### src/rtl/ama_riscv_uart_tx.sv
// UART transmitter for the core's MMIO store path.
// Buffers bytes in a small FIFO and shifts them out as 8N1 frames.
module ama_riscv_uart_tx #(
  parameter int CLKS_PER_BIT = 434,
  parameter int FIFO_DEPTH   = 4
) (
  input  logic       clk,
  input  logic       rst,
  input  logic       store_to_uart,
  input  logic [7:0] mmio_uart_data_in,
  output logic       mmio_data_in_ready,
  output logic       serial_out,
  output logic       tx_busy,
  output logic       tx_overflow
);

  localparam int BW = $clog2(CLKS_PER_BIT);
  localparam int PW = $clog2(FIFO_DEPTH);
  localparam int CW = PW + 1;
  localparam logic [BW-1:0] BAUD_MAX = BW'(CLKS_PER_BIT - 1);
  localparam logic [CW-1:0] CNT_FULL = CW'(FIFO_DEPTH);

  typedef enum logic [1:0] {
    IDLE,
    START,
    DATA,
    STOP
  } state_t;

  state_t        r_state;
  state_t        w_state_nxt;
  logic [BW-1:0] r_baud;
  logic [BW-1:0] w_baud_nxt;
  logic [2:0]    r_bit;
  logic [2:0]    w_bit_nxt;
  logic [7:0]    r_shift;
  logic [7:0]    w_shift_nxt;
  logic          r_tx;
  logic          w_tx_nxt;

  logic [7:0]    r_mem [FIFO_DEPTH];
  logic [PW-1:0] r_wptr;
  logic [PW-1:0] r_rptr;
  logic [CW-1:0] r_cnt;
  logic [CW-1:0] w_cnt_nxt;
  logic          r_ready;
  logic          r_ovf;

  logic          w_push;
  logic          w_pop;
  logic          w_empty;
  logic          w_bit_end;
  logic [7:0]    w_head;

  assign w_push    = store_to_uart && r_ready;
  assign w_empty   = (r_cnt == '0);
  assign w_bit_end = (r_baud == BAUD_MAX);
  assign w_head    = r_mem[r_rptr];
  assign w_cnt_nxt = r_cnt + CW'(w_push) - CW'(w_pop);

  // FIFO storage; pointers alone define which entries are valid
  always_ff @(posedge clk) begin
    if (w_push) begin
      r_mem[r_wptr] <= mmio_uart_data_in;
    end
  end

  // FIFO pointers, occupancy, registered ready and sticky overflow
  always_ff @(posedge clk) begin
    if (rst) begin
      r_wptr  <= '0;
      r_rptr  <= '0;
      r_cnt   <= '0;
      r_ready <= 1'b1;
      r_ovf   <= 1'b0;
    end else begin
      if (w_push) begin
        r_wptr <= r_wptr + 1'b1;
      end
      if (w_pop) begin
        r_rptr <= r_rptr + 1'b1;
      end
      r_cnt   <= w_cnt_nxt;
      r_ready <= (w_cnt_nxt != CNT_FULL);
      if (store_to_uart && !r_ready) begin
        r_ovf <= 1'b1;
      end
    end
  end

  // Transmit FSM state, baud/bit counters, shifter and line register
  always_ff @(posedge clk) begin
    if (rst) begin
      r_state <= IDLE;
      r_baud  <= '0;
      r_bit   <= '0;
      r_shift <= '0;
      r_tx    <= 1'b1;
    end else begin
      r_state <= w_state_nxt;
      r_baud  <= w_baud_nxt;
      r_bit   <= w_bit_nxt;
      r_shift <= w_shift_nxt;
      r_tx    <= w_tx_nxt;
    end
  end

  // Next-state logic; the line value is computed one edge ahead
  always_comb begin
    w_state_nxt = r_state;
    w_baud_nxt  = r_baud;
    w_bit_nxt   = r_bit;
    w_shift_nxt = r_shift;
    w_tx_nxt    = r_tx;
    w_pop       = 1'b0;
    unique case (r_state)
      IDLE: begin
        w_baud_nxt = '0;
        w_tx_nxt   = 1'b1;
        if (!w_empty) begin
          w_pop       = 1'b1;
          w_shift_nxt = w_head;
          w_state_nxt = START;
          w_tx_nxt    = 1'b0;
        end
      end
      START: begin
        if (w_bit_end) begin
          w_baud_nxt  = '0;
          w_bit_nxt   = '0;
          w_state_nxt = DATA;
          w_tx_nxt    = r_shift[0];
        end else begin
          w_baud_nxt = r_baud + 1'b1;
        end
      end
      DATA: begin
        if (w_bit_end) begin
          w_baud_nxt = '0;
          if (r_bit == 3'd7) begin
            w_state_nxt = STOP;
            w_tx_nxt    = 1'b1;
          end else begin
            w_bit_nxt   = r_bit + 3'd1;
            w_shift_nxt = {1'b0, r_shift[7:1]};
            w_tx_nxt    = r_shift[1];
          end
        end else begin
          w_baud_nxt = r_baud + 1'b1;
        end
      end
      STOP: begin
        if (w_bit_end) begin
          w_baud_nxt = '0;
          if (!w_empty) begin
            w_pop       = 1'b1;
            w_shift_nxt = w_head;
            w_state_nxt = START;
            w_tx_nxt    = 1'b0;
          end else begin
            w_state_nxt = IDLE;
            w_tx_nxt    = 1'b1;
          end
        end else begin
          w_baud_nxt = r_baud + 1'b1;
        end
      end
      default: begin
        w_state_nxt = IDLE;
        w_baud_nxt  = '0;
        w_tx_nxt    = 1'b1;
      end
    endcase
  end

  assign serial_out         = r_tx;
  assign mmio_data_in_ready = r_ready;
  assign tx_overflow        = r_ovf;
  assign tx_busy            = (r_state != IDLE) || !w_empty;

endmodule
### config.mk
export PLATFORM = asap7
export DESIGN_NAME = ama_riscv_uart_tx
export DESIGN_NICKNAME = d
export VERILOG_FILES = /design/src/rtl/ama_riscv_uart_tx.sv
export SDC_FILE = /design/constraint.sdc
export NUM_CORES = 1
export LEC_CHECK = 0
export ABC_AREA = 1
export ABC_CLOCK_PERIOD_IN_PS = 605
export BUFFER_PORTS_ARGS = -buffer_cell BUFx3_ASAP7_75t_R
export CORE_MARGIN = 1
export CORE_UTILIZATION = 30
export CORNER = TC
export DETAILED_ROUTE_END_ITERATION = 6
export RECOVER_POWER = 50
export SYNTH_ARGS = -nofsm -noshare
export SYNTH_HDL_FRONTEND = slang
export SYNTH_SLANG_ARGS = --single-unit
export TNS_END_PERCENT = 20
### constraint.sdc
# times in ps, capacitances in fF
create_clock -name clk -period 605 [get_ports clk]
set_clock_uncertainty 10 [all_clocks]
set_input_delay 60.5 -clock clk [delete_from_list [all_inputs] [get_ports clk]]
set_output_delay 60.5 -clock clk [all_outputs]
set_load 1 [all_outputs]
* After elaboration in Yosys (flattened, before gate mapping)
Memory sizes are Yosys's and may differ from the RTL's. A register that Yosys moved wholly into a read port is not among the register bits. Index checks and enable logic that the tools add are counted.
Storage, ports and cells: register bits after elaboration 32, bits in writable memories 32, bits of input ports 11, output and inout port bits 4, memories 1
Memories:
- r_mem | words 4, width 8, rd ports 1, clocked after memory_dff 1, wr ports 1, line 41 | logic [7:0] r_mem [FIFO_DEPTH];
Cells by class: add/subtract/negate cells 6, equality and inequality tests 12, muxes and demuxes 31, reduce and logical (&&, ||, !) cells 15
Operator list (number):
- two-way mux 8 bit | 4
- case mux 8 bit (3 select lines) | 1
- case mux 9 bit (2 select lines) | 1
- two-way mux 2 bit | 7
- != test 2 bit (second input constant) | 6
- two-way mux 1 bit | 10
- adder 9 x 1 -> 9 bit (second input constant) | 1
- equality test 9 bit (second input constant) | 1
- two-way mux 3 bit | 3
- two-way mux 9 bit | 1
- case mux 2 bit (4 select lines) | 1
- AND reduction 4 bit | 2
- case mux 3 bit (2 select lines) | 1
- AND reduction 5 bit | 1
- adder 2 x 1 -> 2 bit (second input constant) | 2
- equality test 2 bit (second input constant) | 2
- case mux 1 bit (4 select lines) | 1
- nonzero test 2 bit | 2
- adder 3 x 1 -> 3 bit | 1
- adder 3 x 1 -> 3 bit (second input constant) | 1
- equality test 3 bit (second input constant) | 1
- zero test 3 bit | 1
- != test 3 bit (second input constant) | 1
- AND reduction 3 bit | 1
- other kinds (9) | 11

* Logic depth before layout (Yosys ltp)
Gate-level depths: netlist of run 1.
word-level depth 6, depth in mapped cells 12, gate-level depth less buffers 12

* Least setup slack after synthesis of run 1
Ideal clock, no wire load.
path kind register to register, start point register r_state[1], end point register r_ready (netlist: mmio_data_in_ready), arrival 322.0 ps, required time 573.8 ps, path slack 251.7 ps, stages on the path, launching flop included 12, buffers on the path 0, period minus slack after synthesis 353.3 ps, cells stage by stage DFFHQNx1 INVx4 NOR2x2 INVx2 NAND2x2 NOR2x2 INVx1 OAI21x1 AOI21x1 FAx1 AND3x1 OAI21x1
Between the ends: cells in the longest elaborated chain, start to end 4
RTL lines:
- start, declared | line 30 | state_t r_state;
- start signal, assigned | line 100 | r_state <= w_state_nxt;
- equality test 2 bit / zero test 2 bit (equally long branches) | line 116 | unique case (r_state)
- case mux 1 bit (2 select lines) (*) | line 116
- subtractor 3 x 1 -> 3 bit (*) | line 59 | assign w_cnt_nxt = r_cnt + CW'(w_push) - CW'(w_pop);
- != test 3 bit (*) | line 84 | r_ready <= (w_cnt_nxt != CNT_FULL);
- end signal, assigned | line 84
- end, declared | line 46 | logic r_ready;
Mark *: on every way between the ends. The rest lies on a longest branch, timed or not. A chain may end at the register's enable or synchronous reset.

* Worst setup path in the final report of run 1
start point register r_state[0], end point register r_ready (netlist: mmio_data_in_ready)
The elaborated chain is that of the path after synthesis.

==> results of run 1 <==
logic make-up (layout without fill, tap and decap cells):
family | after synthesis | count (layout) | synth area share (%)
and+or+nand+nor | 96 | 96 | 21.31
DFF | 66 | 66 | 42.04
AOI/OAI and AO/OA | 128 | 128 | 27.23
buffers and inverters | 55 | 68 | 7.229
xor gates and xnor gates | 5 | 5 | 1.752
adders and majority gates | 1 | 1 | 0.4459
report_power, final:
group	switching (W)	internal (W)	leakage [nW]	total, W
logic	0.000128	0.000132	21.8	0.000259
clock network	0.0000442	0.0000496	2.14	0.0000938
registers	0.0000412	0.000224	14.9	0.000265
total	0.000213	0.000405	38.9	0.000619
metrics by stage:
| step | power [W] | area [µm²] |
|---|---|---|
| 2_1_floorplan | 0.0005155 | 45.78 |
| 3_3_place_gp | 0.0005322 | 48.29 |
| 3_5_place_dp | 0.0005339 | 48.29 |
| 4_1_cts | 0.0006250 | 49.97 |
| 5_1_grt | 0.0006426 | 49.76 |
| 6_report | 0.0006187 | 49.76 |
routing by layer:
| layer | vias to the layer above | wire [µm] |
|---|---|---|
| M7 | - | 0 |
| M1 | 1178 | - |
| M5 | 0 | 14 |
| M6 | 0 | 0 |
| M4 | 20 | 46 |
| M2 | 1523 | 317 |
| M3 | 83 | 331 |
cell usage after synthesis, drive strengths merged (5+ instances only):
master	number
AOI21	16
DFFHQN	66
INV	40
XOR2	5
BUF	15
AND3	11
OAI21	14
OR3	5
NAND2	13
AO21	81
OA21	15
NOR2	50
layout make-up:
| type | count | area [µm²] | area share (%) |
|---|---|---|---|
| Sequential cell | 66 | 19.25 | 38.68 |
| Multi-Input combinational cell | 230 | 23.11 | 46.44 |
| Clock inverter | 1 | 0.07290 | 0.1465 |
| Inverter | 40 | 1.939 | 3.897 |
| Timing Repair Buffer | 14 | 1.166 | 2.344 |
| Tap cell | 90 | 2.624 | 5.274 |
| Clock buffer | 13 | 1.604 | 3.223 |
worst max-delay path, delay by kind of cell, from the launching register on:
| family | cells | cell delay (ps) |
|---|---|---|
| AO/OA/AOI/OAI | 3 | 51 |
| flip-flops | 1 | 75 |
| buffers and inverters | 3 | 70 |
| adder cells (fa/ha/maj) | 1 | 66 |
| AND/OR/NAND/NOR | 4 | 131 |
worst max-delay path by stage:
stage / endpoint / depth (start not counted) / slack (ps)
final: mmio_data_in_ready$_SDFF_PP1_ / 11 / 185
after global routing: mmio_data_in_ready$_SDFF_PP1_ / 11 / 167
after CTS: mmio_data_in_ready$_SDFF_PP1_ / 10 / 209
after detailed placement: mmio_data_in_ready$_SDFF_PP1_ / 10 / 205
after global placement: mmio_data_in_ready$_SDFF_PP1_ / 10 / 216
after floorplan: mmio_data_in_ready$_SDFF_PP1_ / 11 / 252
sequential cells by signal, indices dropped and copies added, names as in the netlist, named ones only:
name                cells
r_wptr                  2
r_shift                 8
r_rptr                  2
r_state                 2
mmio_data_in_ready      1
r_cnt                   3
serial_out              1
r_mem                  32
r_baud                  9
tx_overflow             1
r_bit                   3
==> metrics.md, run 1 <==
| Metric | Value |
|---|---|
| Status | `finished clean` |
| Crit. Startpoint | `r_state[0]$_SDFFE_PP0P_` |
| Post-CTS Setup Inserts | `0` |
| Via density | `6.176` |
| Crit path capture type | `register` |
| Std-Cell Rows | `45` |
| Syn Area/Cell | `0.1304 µm²` |
| Post-synth cell types | `29` |
| Slew at the pin closest to its max-slew limit | `209.8 ps` |
| Cts hold-fix bufs | `0` |
| Io pins | `15` |
| Initial DRT Pass Iterations | `3` |
| Tcrit/Tclk final | `69.43%` |
| DRT Wirelength | `711 µm` |
| Root Buffer | `BUFx4` |
| Reg2reg setup slack | `185 ps` |
| Gr busiest metal | `M2` |
| Vias | `2804` |
| Fin Setup TNS | `0 ps` |
| Hpwl dp | `499.8 µm` |
| Largest fanout on the critical path | `11` |
| Share of cells above drive strength 1 | `18.68%` |
| RR Endpoint | `mmio_data_in_ready$_SDFF_PP1_` |
| Die Area | `206.0 µm²` |
| Post-synth ARST share | `0%` |
| Synth top area share | `between 40% and 50%` |
| Placed cells | `440` |
| Final RePlAce weighted congestion | `0.5108` |
| Die Span Y | `around 14 µm` |
| Core Region | `149.6 µm²` |
| Worst Setup Path Type | `reg2reg` |
| Gate Count Post-Synth | `351` |
| ANT nets after route | `0` |
| Die Span X | `14.35 µm` |
| Hold Path Stages | `2` |
| Global Route M2 Usage | `10.16%` |
| Cell Pwr Density | `between 10000 and 15000 nW/µm²` |
| CTS sink count | `66` |
| # port buffers | `14` |
| Residual DRC | `0` |
| Max frequency | `around 2400 MHz` |
| Synthesis-to-layout area growth | `8.695%` |
| Commonest non-fill, non-tap cells in the layout | `AO21x1, DFFHQNx1, NOR2x1, INVx1, AOI21x1` |
| HP Start | `mmio_uart_data_in[2]` |
| Clk slew on worst S/H paths | `between 20 and 25 ps` |
| WL per Instance | `1.566 µm` |
| Leak | `38.89 nW` |
| Largest net degree at the start of global routing | `22` |
| Synth area leader | `DFFHQNx1` |
| Max Cap Violations | `0` |
| Hold Path End | `r_mem[2][2]$_DFFE_PP_` |
| R2R cell count | `11` |
| Nets | `373` |
| M4 Use GR | `2.379%` |
| Worst endpoint data arrival time | `460 ps` |
| Relative slew slack | `34.44%` |
| H-Tree Depth | `3` |
| # setup viols final | `0` |
| CP most frequent cell | `OAI21x1` |
| Ranking of synthesized cells by area | `DFFHQNx1, AO21x1, NOR2x1` |
| GR Layer Usage M3 | `8.377%` |
| Post-layout util | `33.27%` |
| Yosys Warn Count | `1` |
| First-pass GRT wire length | `approximately 1200 µm` |
| Setup WS pre-CTS | `205.5 ps` |
| Ys flop type | `DFFHQNx1` |
| CTS Buf Count | `9` |
| CP Cell Sequence | `INVx4 -> NOR2x1 -> INVx5 -> NAND2x2 -> NOR2x2 -> INVx1 -> OAI21x1 -> AOI21x1 -> FAx1 -> AND3x1 -> OAI21x1` |
| Hold WC Path Type | `in2reg` |
| Clock Tree Buf Depth | `2` |
| Critical Path RT | `645 ps` |
| Startpoint Class | `register` |
| Initial DRC count | `37` |
| CTS tree | `done` |
| Flops & latches, synth | `66` |
| Initial core utilization | `30.60%` |
| Slowest-stage cell, CP | `DFFHQNx1` |
| Peak VDD IR | `0.001994 V` |
| Syn_nets | `363` |
| Final Non-Filler Cells | `454` |
| Ant. Diodes | `0` |
| Clock Latency Late Sink | `62 ps` |
| Total track usage | `under 10%` |
| Fill cells | `roughly 690` |
| Commonest non-fill, non-tap cell in the layout | `AO21x1` |
| Global route overflow | `0` |
| Post-CTS resize count | `0` |
| Slowest cell delay on critical path | `75 ps` |
| Count of pins over their slew limit | `0` |
| RR Startpoint | `r_state[0]$_SDFFE_PP0P_` |
| Period minus WS final | `420.0 ps` |
| Post-layout worst setup margin | `185.0 ps` |
| Post-Syn Area | `between 40 and 50 µm²` |
| Sequential share of the synthesized area | `42.04%` |
| WHS | `9.154 ps` |
| Hold Vio Cnt, Final | `0` |
| Vias in the first global route | `2615` |
| RSZ-0062 raised after global routing | `false` |
No activity file was read; power rests on OpenSTA's default activity.
==> run 2, diff against run 1 <==
--- a/config.mk
+++ b/config.mk
@@ -5,8 +5,8 @@
 export SDC_FILE = /design/constraint.sdc
 export NUM_CORES = 1
 export LEC_CHECK = 0
-export ABC_AREA = 1
-export ABC_CLOCK_PERIOD_IN_PS = 605
+export ABC_AREA = 0
+export ABC_CLOCK_PERIOD_IN_PS = 360
 export BUFFER_PORTS_ARGS = -buffer_cell BUFx3_ASAP7_75t_R
 export CORE_MARGIN = 1
 export CORE_UTILIZATION = 30
==> constraint.sdc (replaced) <==
# times in ps, capacitances in fF
create_clock -name clk -period 360 [get_ports clk]
set_clock_uncertainty 10 [all_clocks]
set_input_delay 36 -clock clk [delete_from_list [all_inputs] [get_ports clk]]
set_output_delay 36 -clock clk [all_outputs]
set_load 1 [all_outputs]
==> metrics.md, run 2 <==
| Metric | Value |
|---|---|
| Failing checks | `setup timing` |
| DRT Wirelength | `771 µm` |
| Synthesis-to-layout area growth | `16.62%` |
| Post-synth top cells | `DFFHQNx1, NAND2x1, INVx1` |
| Post-synth ARST share | `0%` |
| DRT M2 WL | `351 µm` |
| Hpwl dp | `528.4 µm` |
| Relative slew slack | `51.66%` |
| Critical Path RT | `roughly 400 ps` |
| Total track usage | `4.684%` |
| H-Tree Depth | `3` |
| Ys flop type | `DFFHQNx1` |
| Count of pins over their slew limit | `0` |
| Cell with the most instances after synthesis | `DFFHQNx1` |
| Post-Syn Area | `45.69 µm²` |
| Core Region | `between 100 and 150 µm²` |
| Syn Area/Cell | `0.1280 µm²` |
| Nets | `415` |
| Crit path capture type | `register` |
| Initial core utilization | `30.55%` |
| Biggest regs | `r_mem x32, r_baud x9, r_shift x8` |
| CTS tree | `done` |
| Peak VDD IR | `~0.0043 V` |
| Largest fanout on the critical path | `3` |
| Status | `complete, but fails checks` |
| Root Buffer | `BUFx4` |
| Clk slew on worst S/H paths | `approximately 24 ps` |
| CTS Buf Count | `9` |
| Placed instance area | `50.13 µm²` |
| Startpoint Class | `register` |
| Residual DRC | `0` |
| Syn_nets | `369` |
| First-pass GRT wire length | `between 1000 and 1500 µm` |
| Worst endpoint data arrival time | `407 ps` |
| Worst Setup Path Type | `reg2reg` |
| Synth area leader | `DFFHQNx1` |
| Vias in the first global route | `2830` |
| Hold Vio Cnt, Final | `0` |
| Cell Pwr Density | `19250 nW/µm²` |
| Hold WC Path Type | `in2reg` |
| # port buffers | `14` |
| Setup WS pre-CTS | `-7.783 ps` |
| Final RePlAce weighted congestion | `0.5059` |
| WL per Instance | `1.548 µm` |
| Biggest register | `r_mem` |
| ANT nets after route | `0` |
| Io pins | `15` |
| Post-CTS resize count | `0` |
| Max Used Layer | `M5` |
| Slowest-stage cell, CP | `DFFHQNx1` |
| Vias | `3030` |
| Clock Tree Buf Depth | `2` |
| Clock Latency Late Sink | `62 ps` |
| RSZ-0062 raised after global routing | `true` |
| WL M3 | `about 370 µm` |
| Gate Count Post-Synth | `357` |
| Die Span X | `roughly 14 µm` |
| Commonest non-fill, non-tap cells in the layout | `DFFHQNx1, NAND2x1, INVx1, OA21x2, BUFx3` |
| Via density | `6.084` |
| Post-layout util | `between 30% and 40%` |
| Ranking of synthesized cells by area | `DFFHQNx1, NAND2x1, OA21x2` |
| Final Non-Filler Cells | `498` |
| # setup viols final | `1` |
| Initial DRC count | `93` |
| Std-Cell Rows | `between 40 and 50` |
| Max frequency | `2735 MHz` |
| Sequential share of the synthesized area | `42.12%` |
| Largest net degree at the start of global routing | `33` |
| Slew at the pin closest to its max-slew limit | `154.7 ps` |
| CP Cell Sequence | `AND4x2 -> AND5x2 -> OR3x1 -> AO21x1 -> INVx1 -> FAx1 -> XNOR2x2 -> XNOR2x2 -> AND2x4 -> NAND2x1 -> AO21x1` |
| Flops & latches, synth | `66` |
| WHS | `3.400 ps` |
| Period minus WS final | `365.7 ps` |
| Slowest cell delay on critical path | `57 ps` |
| Synth top area share | `42.12%` |
| Initial DRT Pass Iterations | `3` |
| Cell area after layout | `53.29 µm²` |
| Max reg flops | `32` |
| Commonest non-fill, non-tap cell in the layout | `DFFHQNx1` |
| Tcrit/Tclk final | `101.6%` |
| Leak | `46.29 nW` |
| Yosys Warn Count | `1` |
| Die Span Y | `14.34 µm` |
| Global route overflow | `0` |
| M4 routed WL | `roughly 36 µm` |
| Post-synth cell types | `33` |
| Share of cells above drive strength 1 | `between 30 and 40%` |
| Placed cells | `464` |
| Post-layout worst setup margin | `-5.690 ps` |
| CTS sink count | `66` |
| Max Cap Violations | `0` |
| Ant. Diodes | `0` |
| Die Area | `205.7 µm²` |
## run 2: cell types whose count changed after synthesis, sizes merged, moves of 5 or more
| cell | previous run | this run |
|---|---|---|
| AO21 | 81 | 12 |
| NAND2 | 13 | 59 |
| NOR2 | 50 | 6 |
| OA21 | 15 | 37 |
| OA211 | 0 | 18 |
| OR3 | 5 | 23 |
| AOI21 | 16 | 2 |
| AND3 | 11 | 24 |
| OAI21 | 14 | 4 |
| AND2 | 4 | 13 |
| AND4 | 3 | 10 |
| BUF | 15 | 20 |
## run 2: report_power, final
group / internal (W) / switching (W)
Sequential: 0.000366 / 0.0000569
Clock: 0.0000819 / 0.0000845
Combinational: 0.000249 / 0.000187
Total: 0.000697 / 0.000329
## run 2: critical path: cells and delay by family (launching register included)
kind | cells | cell delay, ps
and+or+nand+nor | 5 | 135
xor gates and xnor gates | 2 | 68
DFF | 1 | 57
AOI/OAI and AO/OA | 2 | 42
adders and majority gates | 1 | 27
buffers and inverters | 1 | 14
## run 2: cells by family (layout without fill, tap and decap cells)
logic type | count (synthesis) | after routing | share of synthesized area (%)
AOI/OAI and AO/OA | 78 | 78 | 18.35
xor gates and xnor gates | 6 | 6 | 2.106
adders and majority gates | 1 | 1 | 0.4467
buffers and inverters | 60 | 111 | 7.116
DFF | 66 | 66 | 42.12
and+or+nand+nor | 146 | 146 | 29.87
## run 2: final timing paths
path / from / endpoint / slack (ps) / cells after the start
setup / recovery: r_baud[6]$_SDFF_PP0_ / mmio_data_in_ready$_SDFF_PP1_ / -6 / 11
hold reg to reg: r_mem[2][1]$_DFFE_PP_ / r_mem[2][1]$_DFFE_PP_ / 56 / 2
setup reg to reg: r_baud[6]$_SDFF_PP0_ / mmio_data_in_ready$_SDFF_PP1_ / -6 / 11
hold / removal: rst / r_cnt[1]$_SDFF_PP0_ / 3 / 4
## run 2: final cells by class
| cell class | instances | area [µm²] |
|---|---|---|
| clock buffers | 11 | 1.429 |
| clock inverters | 5 | 0.4228 |
| multi-input cells | 231 | 23.26 |
| flip-flops and latches | 66 | 19.25 |
| fillers | 716 | 96.30 |
| well taps | 90 | 2.624 |
| repair buffers | 55 | 4.549 |
| inverters | 40 | 1.764 |
## run 2: metrics by stage
step	TNS [ps]	power, W
floorplan	-20.50	0.0008044
global placement	-4.224	0.0008635
detailed placement	-7.783	0.0008676
CTS	0	0.001031
global route	-12.69	0.001065
finish	-5.690	0.001026
## run 2: layer usage
layer,vias to the layer above,track usage (%)
M1,1286,-
M2,1636,10.49
M3,91,9.302
M4,17,1.542
M5,0,1.448
M6,0,0
M7,-,0
## run 2: what timing repair did
action / 4_1_cts / 5_1_grt
setup buffers: 1 / 4
hold endpoints to repair: 34 / 4
endpoints found under the setup margin: 1 / 1
pin swaps: 0 / 8
hold buffers: 11 / 2
==> run 3, diff against run 2 <==
--- a/config.mk
+++ b/config.mk
@@ -12,6 +12,7 @@
 export CORE_UTILIZATION = 30
 export CORNER = TC
 export DETAILED_ROUTE_END_ITERATION = 6
+export HOLD_SLACK_MARGIN = 5.0
 export RECOVER_POWER = 50
 export SYNTH_ARGS = -nofsm -noshare
 export SYNTH_HDL_FRONTEND = slang
==> metrics.md, run 3 (synthesis results as in run 2) <==
| Metric | Value |
|---|---|
| Commonest non-fill, non-tap cells in the layout | `DFFHQNx1, NAND2x1, INVx1, OA21x2, BUFx3` |
| Largest net degree at the start of global routing | `33` |
| Post-layout worst setup margin | `-3.918 ps` |
| WL per Instance | `1.533 µm` |
| Worst Setup Path Type | `reg2reg` |
| Clk slew on worst S/H paths | `24 ps` |
| Slowest cell delay on critical path | `between 50 and 60 ps` |
| Root Buffer | `BUFx4` |
| First-pass GRT wire length | `about 1300 µm` |
| Placed instance area | `50.13 µm²` |
| DRT Wirelength | `774 µm` |
| CTS Buf Count | `9` |
| Worst endpoint data arrival time | `405 ps` |
| Fin Setup TNS | `-3.918 ps` |
| Leak | `46.79 nW` |
| Vias in the first global route | `2890` |
| Clock Tree Buf Depth | `2` |
| Cell Pwr Density | `19130 nW/µm²` |
| Max frequency | `2748 MHz` |
| Failing checks | `setup timing` |
| Vias | `3051` |
| Initial core utilization | `30.55%` |
| Hold Vio Cnt, Final | `0` |
| # port buffers | `14` |
| Final RePlAce weighted congestion | `roughly 0.51` |
| Biggest regs | `r_mem x32, r_baud x9, r_shift x8` |
| Std-Cell Rows | `45` |
| Commonest non-fill, non-tap cell in the layout | `DFFHQNx1` |
| Largest fanout on the critical path | `3` |
| CTS sink count | `66` |
| CTS tree | `done` |
| Cell area after layout | `53.80 µm²` |
| Share of cells above drive strength 1 | `39.52%` |
| Tcrit/Tclk final | `101.1%` |
| Core Region | `149.6 µm²` |
| Peak VDD IR | `approximately 0.0043 V` |
| ANT nets after route | `0` |
| Die Span X | `~14 µm` |
| Global route overflow | `0` |
| Relative slew slack | `51.42%` |
| Residual DRC | `0` |
| Biggest register | `r_mem` |
| Period minus WS final | `about 360 ps` |
| Hpwl dp | `~530 µm` |
| Count of pins over their slew limit | `0` |
| Startpoint Class | `register` |
| Status | `complete, but fails checks` |
| Io pins | `15` |
| Crit path capture type | `register` |
| CP Cell Sequence | `AND4x2 -> AND5x2 -> OR3x1 -> AO21x1 -> INVx1 -> FAx1 -> XNOR2x2 -> XNOR2x2 -> AND2x4 -> NAND2x1 -> AO21x1` |
| Max reg flops | `32` |
| Synthesis-to-layout area growth | `17.74%` |
| Initial DRT Pass Iterations | `4` |
| Via density | `6.042` |
| H-Tree Depth | `3` |
| Slew at the pin closest to its max-slew limit | `approximately 160 ps` |
| Ant. Diodes | `0` |
| Setup WS pre-CTS | `-7.783 ps` |
| Nets | `422` |
| Clock Latency Late Sink | `62 ps` |
| Die Area | `205.7 µm²` |
| # setup viols final | `1` |
| Slowest-stage cell, CP | `DFFHQNx1` |
| Max Cap Violations | `0` |
| Hold WC Path Type | `in2reg` |
| Initial DRC count | `83` |
| Critical Path RT | `401 ps` |
| RSZ-0062 raised after global routing | `true` |
| Total track usage | `roughly 4.7%` |
| Die Span Y | `14.34 µm` |
## run 3: layout make-up
class	instances	area [µm²]
Fill cell	718	95.79
Multi-Input combinational cell	231	23.26
Sequential cell	66	19.25
Timing Repair Buffer	62	5.059
Tap cell	90	2.624
Inverter	40	1.764
Clock buffer	11	1.429
Clock inverter	5	0.4228
## run 3: per-stage QoR
| stage | total power, W | utilization (%) | cells | hold WS (ps) |
|---|---|---|---|---|
| global route | 0.001068 | 35.96 | 505 | 12.78 |
| floorplan | 0.0008044 | - | 357 | 21.50 |
| CTS | 0.001035 | 35.78 | 501 | 13.45 |
| finish | 0.001029 | 35.96 | 505 | 15.64 |
| detailed placement | 0.0008676 | 33.51 | 464 | 41.58 |
| global placement | 0.0008635 | 33.51 | 464 | 41.72 |
## run 3: report_power, final
group	internal (W)	leakage (nW)	total [W]	switching, W
Combinational	0.000252	29.7	0.000440	0.000188
Clock	0.0000819	2.34	0.000166	0.0000843
Sequential	0.000366	14.8	0.000423	0.0000570
## run 3: layer usage
| layer | wire, µm | global-route usage (%) | vias to the layer above | part of all wire [%] |
|---|---|---|---|---|
| M3 | 373 | 9.434 | 85 | 48 |
| M7 | 0 | 0 | - | 0 |
| M4 | 35 | 1.542 | 16 | 4.5 |
| M6 | 0 | 0 | 0 | 0 |
| M2 | 350 | 10.49 | 1650 | 45 |
| M1 | - | - | 1300 | - |
| M5 | 15 | 1.448 | 0 | 1.9 |
## run 3: worst paths after layout
check                        start                       endpoint  slack, ps  cells after the start
max           r_baud[6]$_SDFF_PP0_  mmio_data_in_ready$_SDFF_PP1_         -4                     11
min                  store_to_uart       tx_overflow$_SDFFE_PP0P_         16                      4
max reg2reg   r_baud[6]$_SDFF_PP0_  mmio_data_in_ready$_SDFF_PP1_         -4                     11
min reg2reg  r_mem[2][1]$_DFFE_PP_          r_mem[2][1]$_DFFE_PP_         56                      2
## run 3: timing repair
item,CTS,global route
resized for setup,0,0
setup endpoints to repair,1,1
pin swaps,0,8
hold buffers,20,0
endpoints found under the hold margin,34,0
setup buffers,1,4
cloned,0,0
## run 3: worst max-delay path, delay by kind of cell (launching register included)
family | cells | cell delay (ps)
AND/OR/NAND/NOR | 5 | 134
XOR/XNOR | 2 | 68
adder cells (fa/ha/maj) | 1 | 26
flip-flops | 1 | 57
buffers and inverters | 1 | 14
AO/OA/AOI/OAI | 2 | 42
